File: src/rtl/riscv_pkg.sv
// Shared RV32I pipeline types: per-instruction control bundle carried ID -> EX.
package riscv_pkg;

  localparam int unsigned ALUOP_W  = 4;
  localparam logic [4:0]  REG_ZERO = 5'd0;

  typedef struct packed {
    logic               RegWrEnable;
    logic               MemRdEnable;
    logic               MemWrEnable;
    logic [ALUOP_W-1:0] AluOp;
  } idex_ctrl_t;

endpackage

File: src/rtl/idex_stage_load_use_detector.sv
// Load-use hazard detect: a load sitting in EX whose RD is read by the ID instruction.
module load_use_detector
  import riscv_pkg::*;
#(
  parameter int unsigned REG_WIDTH = 5
) (
  input  logic                 ex_valid_i,
  input  logic                 ex_mem_rd_i,
  input  logic [REG_WIDTH-1:0] ex_rd_i,
  input  logic                 id_valid_i,
  input  logic [REG_WIDTH-1:0] id_rs1_i,
  input  logic [REG_WIDTH-1:0] id_rs2_i,
  input  logic                 id_uses_rs1_i,
  input  logic                 id_uses_rs2_i,
  output logic                 load_use_o
);

  logic rs1_hit;
  logic rs2_hit;

  assign rs1_hit = id_uses_rs1_i && (id_rs1_i == ex_rd_i);
  assign rs2_hit = id_uses_rs2_i && (id_rs2_i == ex_rd_i);

  // x0 is never a real producer, so a load to x0 cannot create a hazard.
  assign load_use_o = ex_valid_i && ex_mem_rd_i && (ex_rd_i != REG_WIDTH'(REG_ZERO)) &&
                      id_valid_i && (rs1_hit || rs2_hit);

endmodule

File: src/rtl/idex_stage.sv
// ID/EX pipeline register with load-use stall/bubble insertion and a saturating bubble counter.
module idex_stage
  import riscv_pkg::*;
#(
  parameter int unsigned DATA_WIDTH  = 32,
  parameter int unsigned PC_WIDTH    = 32,
  parameter int unsigned REG_WIDTH   = 5,
  parameter int unsigned ALUOP_WIDTH = ALUOP_W,
  parameter int unsigned CNT_WIDTH   = 16
) (
  input  logic                   i_Clock,
  input  logic                   i_Reset,
  input  logic                   i_Valid,
  input  logic [REG_WIDTH-1:0]   i_InstRS1,
  input  logic [REG_WIDTH-1:0]   i_InstRS2,
  input  logic                   i_UsesRS1,
  input  logic                   i_UsesRS2,
  input  logic [REG_WIDTH-1:0]   i_InstRD,
  input  logic                   i_RegWrEnable,
  input  logic                   i_MemRdEnable,
  input  logic                   i_MemWrEnable,
  input  logic [ALUOP_WIDTH-1:0] i_AluOp,
  input  logic [DATA_WIDTH-1:0]  i_DataA,
  input  logic [DATA_WIDTH-1:0]  i_DataB,
  input  logic [DATA_WIDTH-1:0]  i_Imm,
  input  logic [PC_WIDTH-1:0]    i_PC,
  input  logic                   i_Flush,
  input  logic                   i_Hold,
  output logic                   o_Stall,
  output logic                   o_Valid,
  output logic [REG_WIDTH-1:0]   o_InstRS1,
  output logic [REG_WIDTH-1:0]   o_InstRS2,
  output logic [REG_WIDTH-1:0]   o_InstRD,
  output logic                   o_RegWrEnable,
  output logic                   o_MemRdEnable,
  output logic                   o_MemWrEnable,
  output logic [ALUOP_WIDTH-1:0] o_AluOp,
  output logic [DATA_WIDTH-1:0]  o_DataA,
  output logic [DATA_WIDTH-1:0]  o_DataB,
  output logic [DATA_WIDTH-1:0]  o_Imm,
  output logic [PC_WIDTH-1:0]    o_PC,
  output logic [CNT_WIDTH-1:0]   o_BubbleCount
);

  logic                  valid_q, valid_d;
  logic [REG_WIDTH-1:0]  rs1_q, rs1_d, rs2_q, rs2_d, rd_q, rd_d;
  idex_ctrl_t            ctrl_q, ctrl_d;
  logic [DATA_WIDTH-1:0] a_q, a_d, b_q, b_d, imm_q, imm_d;
  logic [PC_WIDTH-1:0]   pc_q, pc_d;
  logic [CNT_WIDTH-1:0]  cnt_q, cnt_d;
  logic                  load_use;

  load_use_detector #(
    .REG_WIDTH (REG_WIDTH)
  ) u_lud (
    .ex_valid_i    (valid_q),
    .ex_mem_rd_i   (ctrl_q.MemRdEnable),
    .ex_rd_i       (rd_q),
    .id_valid_i    (i_Valid),
    .id_rs1_i      (i_InstRS1),
    .id_rs2_i      (i_InstRS2),
    .id_uses_rs1_i (i_UsesRS1),
    .id_uses_rs2_i (i_UsesRS2),
    .load_use_o    (load_use)
  );

  // Flush is deliberately excluded so the EX redirect path cannot loop back through the stall.
  assign o_Stall = load_use || i_Hold;

  always_comb begin
    valid_d = valid_q;
    rs1_d   = rs1_q;
    rs2_d   = rs2_q;
    rd_d    = rd_q;
    ctrl_d  = ctrl_q;
    a_d     = a_q;
    b_d     = b_q;
    imm_d   = imm_q;
    pc_d    = pc_q;
    cnt_d   = cnt_q;
    if (i_Flush || (!i_Hold && load_use)) begin
      valid_d = 1'b0;
      rs1_d   = '0;
      rs2_d   = '0;
      rd_d    = '0;
      ctrl_d  = '0;
      a_d     = '0;
      b_d     = '0;
      imm_d   = '0;
      pc_d    = '0;
      if (!i_Flush && (cnt_q != '1)) begin
        cnt_d = cnt_q + 1'b1;
      end
    end else if (!i_Hold) begin
      valid_d            = i_Valid;
      rs1_d              = i_InstRS1;
      rs2_d              = i_InstRS2;
      rd_d               = i_InstRD;
      ctrl_d.RegWrEnable = i_RegWrEnable && i_Valid;
      ctrl_d.MemRdEnable = i_MemRdEnable && i_Valid;
      ctrl_d.MemWrEnable = i_MemWrEnable && i_Valid;
      ctrl_d.AluOp       = ALUOP_W'(i_AluOp);
      a_d                = i_DataA;
      b_d                = i_DataB;
      imm_d              = i_Imm;
      pc_d               = i_PC;
    end
  end

  always_ff @(posedge i_Clock or negedge i_Reset) begin
    if (!i_Reset) begin
      valid_q <= 1'b0;
      rs1_q   <= '0;
      rs2_q   <= '0;
      rd_q    <= '0;
      ctrl_q  <= '0;
      a_q     <= '0;
      b_q     <= '0;
      imm_q   <= '0;
      pc_q    <= '0;
      cnt_q   <= '0;
    end else begin
      valid_q <= valid_d;
      rs1_q   <= rs1_d;
      rs2_q   <= rs2_d;
      rd_q    <= rd_d;
      ctrl_q  <= ctrl_d;
      a_q     <= a_d;
      b_q     <= b_d;
      imm_q   <= imm_d;
      pc_q    <= pc_d;
      cnt_q   <= cnt_d;
    end
  end

  assign o_Valid       = valid_q;
  assign o_InstRS1     = rs1_q;
  assign o_InstRS2     = rs2_q;
  assign o_InstRD      = rd_q;
  assign o_RegWrEnable = ctrl_q.RegWrEnable;
  assign o_MemRdEnable = ctrl_q.MemRdEnable;
  assign o_MemWrEnable = ctrl_q.MemWrEnable;
  assign o_AluOp       = ALUOP_WIDTH'(ctrl_q.AluOp);
  assign o_DataA       = a_q;
  assign o_DataB       = b_q;
  assign o_Imm         = imm_q;
  assign o_PC          = pc_q;
  assign o_BubbleCount = cnt_q;

endmodule

File: config.mk
export PLATFORM = asap7
export DESIGN_NAME = idex_stage
export DESIGN_NICKNAME = d
export VERILOG_FILES = /design/src/rtl/riscv_pkg.sv /design/src/rtl/idex_stage_load_use_detector.sv /design/src/rtl/idex_stage.sv
export SDC_FILE = /design/constraint.sdc
export NUM_CORES = 1
export LEC_CHECK = 0
export ABC_CLOCK_PERIOD_IN_PS = 740
export BUFFER_PORTS_ARGS = -buffer_cell BUFx2_ASAP7_75t_R
export CAP_MARGIN = 40
export CELL_PAD_IN_SITES_DETAIL_PLACEMENT = 0
export CELL_PAD_IN_SITES_GLOBAL_PLACEMENT = 1
export CORE_ASPECT_RATIO = 0.9
export CORE_MARGIN = 2
export CORE_UTILIZATION = 43
export CORNER = WC
export CTS_CLUSTER_DIAMETER = 15
export DETAILED_ROUTE_END_ITERATION = 6
export PLACE_DENSITY_LB_ADDON = 0.1
export SLEW_MARGIN = 5
export SYNTH_ARGS = -nofsm -noshare
export SYNTH_HDL_FRONTEND = slang
export SYNTH_SLANG_ARGS = --single-unit
File: constraint.sdc
# times in ps, capacitances in fF
create_clock -name i_Clock -period 740 [get_ports i_Clock]
set_clock_uncertainty 10 [all_clocks]
set_input_delay 37 -clock i_Clock [delete_from_list [all_inputs] [get_ports i_Clock]]
set_output_delay 37 -clock i_Clock [all_outputs]
set_load 1 [all_outputs]
==> metrics.yaml, run 1 <==
status: "finished clean"
cts_tree: "done"
synth_top_area_share_pct: 55.5
start_util_pct: 44.2
gr-usage-all-layers_pct: 9.53
drive_gt1_share_pct: 56.0
hold_viol: 0
max_freq_mhz: 1710
crit_arrival_ps: 669
grt_pass1_vias: 8817
grt_max_degree: 83
numPortBuffers: 324
slew_headroom_pct: 17.8
clock_path_buffers: 2
postRouteAntennaNets: 0
synth_comb_area_leader: "buffers and inverters"
synth_ff_type: "DFFASRHQNx1"
root_buffer: "BUFx4"
synthCells: 791
post-route-util_pct: 69.5
cts_htree_levels: 4
setup_viol: 0
post-route-period-util_pct: 79.2
drc: 0
vias_per_cell: 6.18
fp.dieArea_um2: 411
cts_setup_buffers: 0
p_leak_nw: 1900
area_growth_pct: 57.3
rsz0062_at_grt: "false"
synth-xor-area-share_pct: 3.08
synth.avg_cell_area_um2: 0.144
whs_ps: 5.39
worst_setup_path_end_kind: "flip-flop"
die_width_um: 21.2
tightest_slew_ps: 263
grt_pass1_wl_mm: 5.02
final_nets: 1791
critPathRequiredTime_ps: 823
p_per_area_nw_per_um2: 2480
synthTopCellsByArea: "DFFASRHQNx1 (56%), AO32x1 (12%), BUFx2 (10%)"
hp-class: "input port to async pin"
wl_m3_mm: 1.69
period_minus_slack_ps: 586
wl_m2_mm: 1.17
core-area_um2: 258
start_kind: "flip-flop"
cts_hold_buf: 253
async_flop_share_pct: 100
place.gp.congestion: 0.571
synth_area_leader_cell: "DFFASRHQNx1"
place_area_um2: 136
drt_iter0_drc: 319
maxSlewViolCount: 0
num_vias: 10900
fp-row-count: 56
finalInstanceArea_um2: 179
ys_warn_count: 1
critPathKind: "flip-flop to flip-flop"
power.total_uw: 445
antenna_cells: 0
path_max_fanout: 49
clk_latency_ps: 126
ir_worst_vdd_mv: 1.24
synth_simple_gate_area_share_pct: 8.20
setup_tns_ps: 0
num_io_pins: 325
hpwl_mm: 2.31
die_h_um: 19.4
drt-pass1-iter-count: 4
yosysSeqAreaShare_pct: 55.5
netlist_area_um2: 114
cts_sinks: 167
ys_types: 28
synth-seq-cells: 167
overflow: 0
totalWireLength_mm: 3.62
wl_m4_um: 533
numCtsBuffers: 17
path_clk_slew_ps: 27
maxCapViolCount: 0
synth_compound_area_share_pct: 15.4
synthAdderAreaFrac_pct: 0
wl_per_cell_um: 2.06
[critical path: stages, from the launching register on]
cell and delay [ps]:
DFFASRHQNx1 119, XOR2x2 56, AND2x2 31, AOI22x1 34
NOR2x2 42, NOR2x2 62, BUFx5 88, AO32x1 61
BUFx2 29
[report_power, final]
part           switching, mW  internal (mW)  leakage [nW]  total [mW]
Combinational         0.0474         0.0585          1460       0.107
Clock                 0.0929         0.0900           101       0.183
Sequential           0.00357          0.151           344       0.155
[cell usage after synthesis, types with 3 or more instances]
| cell type | instances |
|---|---|
| AND2x2 | 38 |
| AND3x1 | 31 |
| AND4x1 | 3 |
| AO21x1 | 31 |
| AO32x1 | 119 |
| AOI21x1 | 3 |
| BUFx2 | 164 |
| BUFx3 | 5 |
| DFFASRHQNx1 | 167 |
| INVx1 | 172 |
| NAND2x1 | 3 |
| NOR2x1 | 4 |
| OAI21x1 | 4 |
| OR3x1 | 6 |
| OR4x1 | 3 |
| OR4x2 | 4 |
| OR5x2 | 3 |
| XNOR2x1 | 8 |
| XNOR2x2 | 3 |
| XOR2x2 | 8 |
[final timing paths]
check,slack (ps),cells after the start,endpoint,from
max,154,8,o_InstRS2[1],o_InstRD[0]
min,5,5,o_DataB[14],i_Reset
max reg2reg,154,8,o_InstRS2[1],o_InstRD[0]
min reg2reg,85,1,o_BubbleCount[15],o_BubbleCount[15]
max in group asynchronous,593,5,o_DataA[0],i_Reset
min in group i_Clock,6,5,o_DataA[11],i_DataA[11]
[kinds of logic after synthesis]
family                    count (synthesis)
DFF                                     167
xor gates and xnor gates                 21
other                                     1
AOI/OAI and AO/OA                       158
and+or+nand+nor                         101
buffers and inverters                   343
[final cells by class]
cell class              count  area [µm²]
flip-flops and latches    167        63.3
clock buffers              19        3.62
fillers                  1346        78.8
multi-input cells         280        30.4
inverters                 172        7.57
clock inverters            13        2.95
repair buffers            829        60.8
tie cells                 167        7.30
well taps                 112        3.27
[per-layer routing]
layer  share of wire, %  GRT usage, %
M6                    0             0
M4                   15          6.26
M2                   32          19.6
M5                  6.2          3.97
M3                   47          17.5
M7                    0             0
[placed cells by master, fill, tap and decap left out]
cell	Yosys	final
NOR2x1	4	4
DFFASRHQNx1	167	167
CKINVDCx6p67	0	2
BUFx2	164	822
OR2x2	2	2
XOR2x2	8	8
AND5x1	1	1
XNOR2x1	8	8
AO32x1	119	119
OR4x1	3	3
OR3x1	6	6
BUFx10	0	16
INVx1	172	171
XOR2x1	2	2
BUFx4	0	2
OR5x2	3	3
AND4x1	3	3
AND3x1	31	31
OR5x1	1	1
INVx4	0	2
BUFx3	5	2
NAND2x1	3	3
BUFx5	0	3
AOI22x1	1	1
INVx5	0	2
AOI21x1	3	3
AO21x1	31	31
INVx6	0	3
AND2x2	38	38
TIEHIx1	1	167
BUFx8	0	3
OR4x2	4	4
CKINVDCx5p33	0	3
NOR2x2	2	2
CKINVDCx8	0	2
XNOR2x2	3	3
OAI21x1	4	4
[state kept, by name, summed over array words and instances, names as in the netlist, 4 cells and up]
signal and count:
o_AluOp 4, o_DataB 32, o_PC 32, o_InstRS1 5, o_DataA 32, o_Imm 32, o_InstRS2 5, o_InstRD 5
o_BubbleCount 16
[through the flow]
stage	cells	worst slack, ps
6_report	1759	154
3_5_place_dp	1231	200
3_3_place_gp	1231	203
4_1_cts	1516	169
5_1_grt	1759	138
2_1_floorplan	957	239
Power figures use the tool's default switching activity.
==> run 2, diff against run 1 <==
Settings changed: ABC_CLOCK_PERIOD_IN_PS 740 to 606, CORE_UTILIZATION 43 to 40.
Clock period 740 ps to 606 ps, I/O delays scaled along.
==> run 2 against run 1 <==
Against the previous run: via count up 2.4%; largest cell class is now buffers; combinational power increased by 29%; sequential power increased by 22%; worst setup slack worse by 96 ps; clock-buffer cell count unchanged; clock power rose by 23%; die area grew 6.0%; global-route usage down 0.57 points.
==> metrics.yaml, run 2 (synthesized netlist as in run 1, its figures left out) <==
slew_headroom_pct: 23.6  # was 17.8%
critPathRequiredTime_ps: 566  # was 823 ps
clock_path_buffers: 2  # unchanged
fill_cells: 1472  # was 1346
num_vias: 11100  # was 10900
grt_pass1_wl_mm: 4.98  # was 5.02 mm
power.total_uw: 551  # was 445 µW
antenna_cells: 0  # unchanged
worst_setup_path_end_kind: "primary output"  # was flip-flop
hold_depth: 5
path_clk_slew_ps: 27  # about the same
numPortBuffers: 324  # unchanged
fp-row-count: 58  # was 56
drive_gt1_share_pct: 57.7  # was 56.0%
final_cell_mix: "BUFx2 (890), INVx1 (171), DFFASRHQNx1 (167), TIEHIx1 (167), AO32x1 (119)"  # was BUFx2 (822), INVx1 (171), DFFASRHQNx1 (167), TIEHIx1 (167), AO32x1 (119)
gr-usage-all-layers_pct: 8.96  # was 9.53%
grt_pass1_vias: 8736  # was 8817
setup_tns_ps: 0  # unchanged
p_per_area_nw_per_um2: 2990  # was 2480 nW/µm²
final_nets: 1859  # was 1791
numCtsBuffers: 17  # unchanged
start_util_pct: 41.1  # was 44.2%
cts_hold_buf: 255  # was 253
vias_per_cell: 6.08  # was 6.18
hold_viol: 0  # unchanged
post-route-period-util_pct: 90.5
cts_tree: "done"  # unchanged
overflow: 0  # unchanged
hpwl_mm: 2.31  # about the same
fin_cells: 1831  # was 1759
post-route-util_pct: 66.4  # was 69.5%
totalWireLength_mm: 3.71  # was 3.62 mm
rsz0062_at_grt: "false"  # unchanged
worst_r2r_endpoint: "o_InstRS1[3]"  # was o_InstRS2[1]
grt_max_degree: 93  # was 83
place.gp.congestion: 0.569  # was 0.571
start_kind: "flip-flop"  # unchanged
placed_cells_incl_taps: 1238  # was 1231
reg2reg_from: "o_InstRD[0]"  # unchanged
crit_start: "o_InstRD[1]"  # was o_InstRD[0]
root_buffer: "BUFx4"  # unchanged
regArea_um2: 63.3  # unchanged
core-area_um2: 277  # was 258 µm²
ctsResizeCount: 0
die_width_um: 21.8  # was 21.2 µm
worst_r2r_path_depth: 8  # unchanged
p_leak_nw: 1970  # was 1900 nW
clk_latency_ps: 125  # was 126 ps
status: "finished clean"  # unchanged
drc: 0  # unchanged
area_growth_pct: 61.5  # was 57.3%
cts_sinks: 167  # unchanged
drt_iter0_drc: 278  # was 319
max_freq_mhz: 1820
multiInputGateArea_um2: 30.4  # unchanged
ir_worst_vdd_mv: 1.39  # was 1.24 mV
final_common_cell: "BUFx2"  # unchanged
cts_htree_levels: 4  # unchanged
period_minus_slack_ps: 548
wl_per_cell_um: 2.02  # was 2.06 µm
cts_setup_buffers: 0  # unchanged
crit_arrival_ps: 508  # was 669 ps
drt-pass1-iter-count: 4  # unchanged
tightest_slew_ps: 244  # was 263 ps
postRouteAntennaNets: 0  # unchanged
hp-class: "input port to flip-flop"  # was input port to async pin
r2r_slack_ps: 63  # was 154 ps
whs_ps: 4.20  # was 5.39 ps
maxCapViolCount: 0  # unchanged
setup_viol: 0  # unchanged
path_max_fanout: 6  # was 49
num_io_pins: 325  # unchanged
maxSlewViolCount: 0  # unchanged
fp.dieArea_um2: 436  # was 411 µm²
critPathKind: "flip-flop to primary output"  # was flip-flop to flip-flop
endpoint: "o_Stall"  # was o_InstRS2[1]
die_h_um: 20.0  # was 19.4 µm
## run 2: cell types whose count changed in the layout (fill, tap and decap cells not counted), sizes merged
cell | previous run | this run
BUF | 848 | 916
CKINVDC | 7 | 5
INV | 178 | 180
## run 2: worst max-delay path, cell delays in order (launching register included)
cell,delay [ps]
DFFASRHQNx1,118
XOR2x2,62
AND4x1,45
AOI22x1,27
NOR2x2,39
NOR2x1,39
INVx1,19
BUFx2,31
## run 2: worst min-delay path by stage
stage                      from  slack (ps)          end
floorplan               i_Reset          -8   o_AluOp[0]
global placement        i_Flush          51   o_DataA[5]
detailed placement      i_Flush          51   o_DataA[5]
CTS                     i_PC[1]         -81      o_PC[1]
global route        i_InstRD[2]          -2  o_InstRD[2]
finish               i_DataB[3]           4   o_DataB[3]
## run 2: power breakdown
part	leakage [nW]	internal, mW	switching [mW]
combinational	1530	0.0765	0.0596
sequential	344	0.184	0.00433
clock	103	0.111	0.113
## run 2: cell type report
class	instances	area share, %
clock buffer	19	1.98
timing repair buffer	897	35.8
inverter	172	4.11
tie	167	3.97
sequential	167	34.4
clock inverter	13	1.41
multi-input combinational	280	16.5
tap	116	1.84
## run 2: layer usage
metal	global-route usage [%]	routed length, µm	vias up
M1	-	-	4150
M2	18.7	1190	5842
M3	16.0	1720	942
M4	5.82	563	198
M5	4.07	225	2
M6	0	0	2
M7	0	0	-
## run 2: through the flow
step | cell area, µm² | worst slack (ps)
2_1_floorplan | 121 | 105
3_3_place_gp | 137 | 89.7
3_5_place_dp | 137 | 83.8
4_1_cts | 162 | 48.6
5_1_grt | 184 | 28.5
6_report | 184 | 57.7
==> run 3, diff against run 2 <==
Settings changed: CELL_PAD_IN_SITES_DETAIL_PLACEMENT 0 to 1, CORE_MARGIN 2 to unset, SKIP_LAST_GASP set to 1.
==> run 3 against run 2 <==
Against the previous run: global-route usage is 2.0 points higher; combinational power up 3%; maximum frequency down 3.6%; core utilization fell by 1.3 points; worst hold slack improved by 1.2 ps; flip-flop and latch count stayed put; via count increased by 4.9%; sequential power hardly changed; critical endpoint unchanged.
==> metrics.yaml, run 3 (synthesized netlist as in run 1, its figures left out) <==
numCtsBuffers: 17  # unchanged
critPathKind: "flip-flop to primary output"  # unchanged
whs_ps: 5.39  # was 4.20 ps
power.total_uw: 557  # was 551 µW
fill_cells: 2395  # was 1472
grt_max_degree: 92  # was 93
gr-usage-all-layers_pct: 11.0  # was 8.96%
die_width_um: 19.8  # was 21.8 µm
cts_tree: "done"  # unchanged
p_per_area_nw_per_um2: 3030  # was 2990 nW/µm²
cp_num_buf_inv: 2  # unchanged
status: "finished clean"  # unchanged
place.gp.congestion: 0.553  # was 0.569
final_common_cell: "BUFx2"  # unchanged
clk_latency_ps: 126  # was 125 ps
antenna_cells: 0  # unchanged
num_vias: 11700  # was 11100
wl_m2_mm: 1.33  # was 1.19 mm
slew_headroom_pct: 12.2  # was 23.6%
crit_arrival_ps: 529  # was 508 ps
hpwl_mm: 2.05  # was 2.31 mm
ir_worst_vdd_mv: 1.72  # was 1.39 mV
multiInputGateArea_um2: 30.4  # unchanged
path_max_fanout: 6  # unchanged
setup_tns_ps: 0  # unchanged
p_leak_nw: 1970  # about the same
grt_pass1_wl_mm: 4.95  # was 4.98 mm
period_minus_slack_ps: 569  # was 548 ps
hold_end: "o_Imm[30]"  # was o_DataB[3]
r2r_slack_ps: 56  # was 63 ps
final_nets: 1858  # was 1859
vias_per_cell: 6.38  # was 6.08
drt-pass1-iter-count: 4  # unchanged
cts_sinks: 167  # unchanged
num_io_pins: 325  # unchanged
drt_iter0_drc: 307  # was 278
start_util_pct: 40.3  # was 41.1%
worst_setup_path_end_kind: "primary output"  # unchanged
reg2reg_from: "o_InstRD[4]"  # was o_InstRD[0]
max_freq_mhz: 1760  # was 1820 MHz
setup_viol: 0  # unchanged
worst_r2r_path_depth: 8  # unchanged
regArea_um2: 63.3  # unchanged
rsz0062_at_grt: "false"  # unchanged
numPortBuffers: 324  # unchanged
wl_m3_mm: 2.27  # was 1.72 mm
hold_depth: 5  # unchanged
clock_path_buffers: 2  # unchanged
maxCapViolCount: 0  # unchanged
postRouteAntennaNets: 0  # unchanged
core-area_um2: 283  # was 277 µm²
drive_gt1_share_pct: 57.7  # about the same
min_from: "i_Imm[30]"  # was i_DataB[3]
drc: 0  # unchanged
cts_setup_buffers: 0  # unchanged
worst_r2r_endpoint: "o_DataB[5]"  # was o_InstRS1[3]
hp-class: "input port to flip-flop"  # unchanged
critPathRequiredTime_ps: 566  # about the same
fp-row-count: 59  # was 58
final_cell_mix: "BUFx2 (887), INVx1 (171), DFFASRHQNx1 (167), TIEHIx1 (167), AO32x1 (119)"  # was BUFx2 (890), INVx1 (171), DFFASRHQNx1 (167), TIEHIx1 (167), AO32x1 (119)
wl_m4_um: 519  # was 563 µm
place_area_um2: 137  # unchanged
post-route-period-util_pct: 93.9  # was 90.5%
die_h_um: 18.0  # was 20.0 µm
root_buffer: "BUFx4"  # unchanged
hold_viol: 0  # unchanged
fp.dieArea_um2: 357  # was 436 µm²
finalInstanceArea_um2: 184  # about the same
tightest_slew_ps: 281  # was 244 ps
critPathTopFamily: "simple AND/OR/NAND/NOR gates"  # unchanged
area_growth_pct: 61.6  # was 61.5%
wl_per_cell_um: 2.35  # was 2.02 µm
path_clk_slew_ps: 26  # was 27 ps
overflow: 0  # unchanged
totalWireLength_mm: 4.31  # was 3.71 mm
maxSlewViolCount: 0  # unchanged
critPathMaxStageDelay_ps: 117  # was 118 ps
cp_cell_sequence: "XOR2x2 > AND4x1 > AOI22x1 > NOR2x2 > NOR2x1 > INVx1 > BUFx2"  # unchanged
start_kind: "flip-flop"  # unchanged
grt_pass1_vias: 9400  # was 8736
cp_slowest_cell: "DFFASRHQNx1"  # unchanged
cts_htree_levels: 4  # unchanged
-- run 3: changes by cell type in the layout (fill, tap and decap cells not counted) --
cell and change:
INVx5 +2, BUFx3 +3, INVx6 -2, BUFx6f -2
BUFx2 -3, CKINVDCx8 +1, INVx3 -1, BUFx5 +1
INVx8 -1, INVx4 +1
-- run 3: area by class of cell --
cell class / instances / share of cell area (%)
well taps: 118 / 1.87
repair buffers: 896 / 35.7
inverters: 172 / 4.11
clock inverters: 13 / 1.50
tie cells: 167 / 3.97
flip-flops and latches: 167 / 34.4
multi-input cells: 280 / 16.5
clock buffers: 19 / 1.98
-- run 3: worst min-delay path, stage by stage --
cell    delay (ps)
BUFx2           24
BUFx2           27
BUFx2           26
AO21x1          29
AND2x2          27
-- run 3: how the worst max path moves through the flow --
stage               cells past startpoint  slack (ps)        startpoint          endpoint
detailed placement                      6          84       o_InstRD[1]  o_BubbleCount[7]
CTS                                     7          43       o_InstRD[4]           o_Stall
floorplan                               7         105  o_BubbleCount[1]  o_BubbleCount[9]
global placement                        6          90       o_InstRD[4]  o_BubbleCount[7]
finish                                  7          37       o_InstRD[4]           o_Stall
global route                            7          16       o_InstRD[4]           o_Stall
-- run 3: where the power goes --
group / total, mW / internal, mW / switching (mW)
sequential: 0.190 / 0.184 / 0.00527
clock: 0.225 / 0.111 / 0.114
combinational: 0.142 / 0.0764 / 0.0639
-- run 3: routing by layer --
layer	GRT usage (%)	vias up
M3	21.9	1017
M5	3.70	4
M4	5.27	224
M2	23.3	6289
M7	0	-
M6	0	0
M1	-	4146
-- run 3: repair_timing --
| item | in CTS | in global routing |
|---|---|---|
| hold buffers | 255 | 305 |
| endpoints found under the hold margin | 240 | 238 |
| gates resized for setup | 0 | 0 |
-- run 3: through the flow --
stage / setup WS, ps / cells / utilization (%)
after floorplan: 105 / 957 / -
after global placement: 89.6 / 1240 / 48.4
after detailed placement: 83.8 / 1240 / 48.4
after CTS: 42.6 / 1527 / 57.2
after global routing: 15.6 / 1832 / 65.1
final: 37.0 / 1832 / 65.1
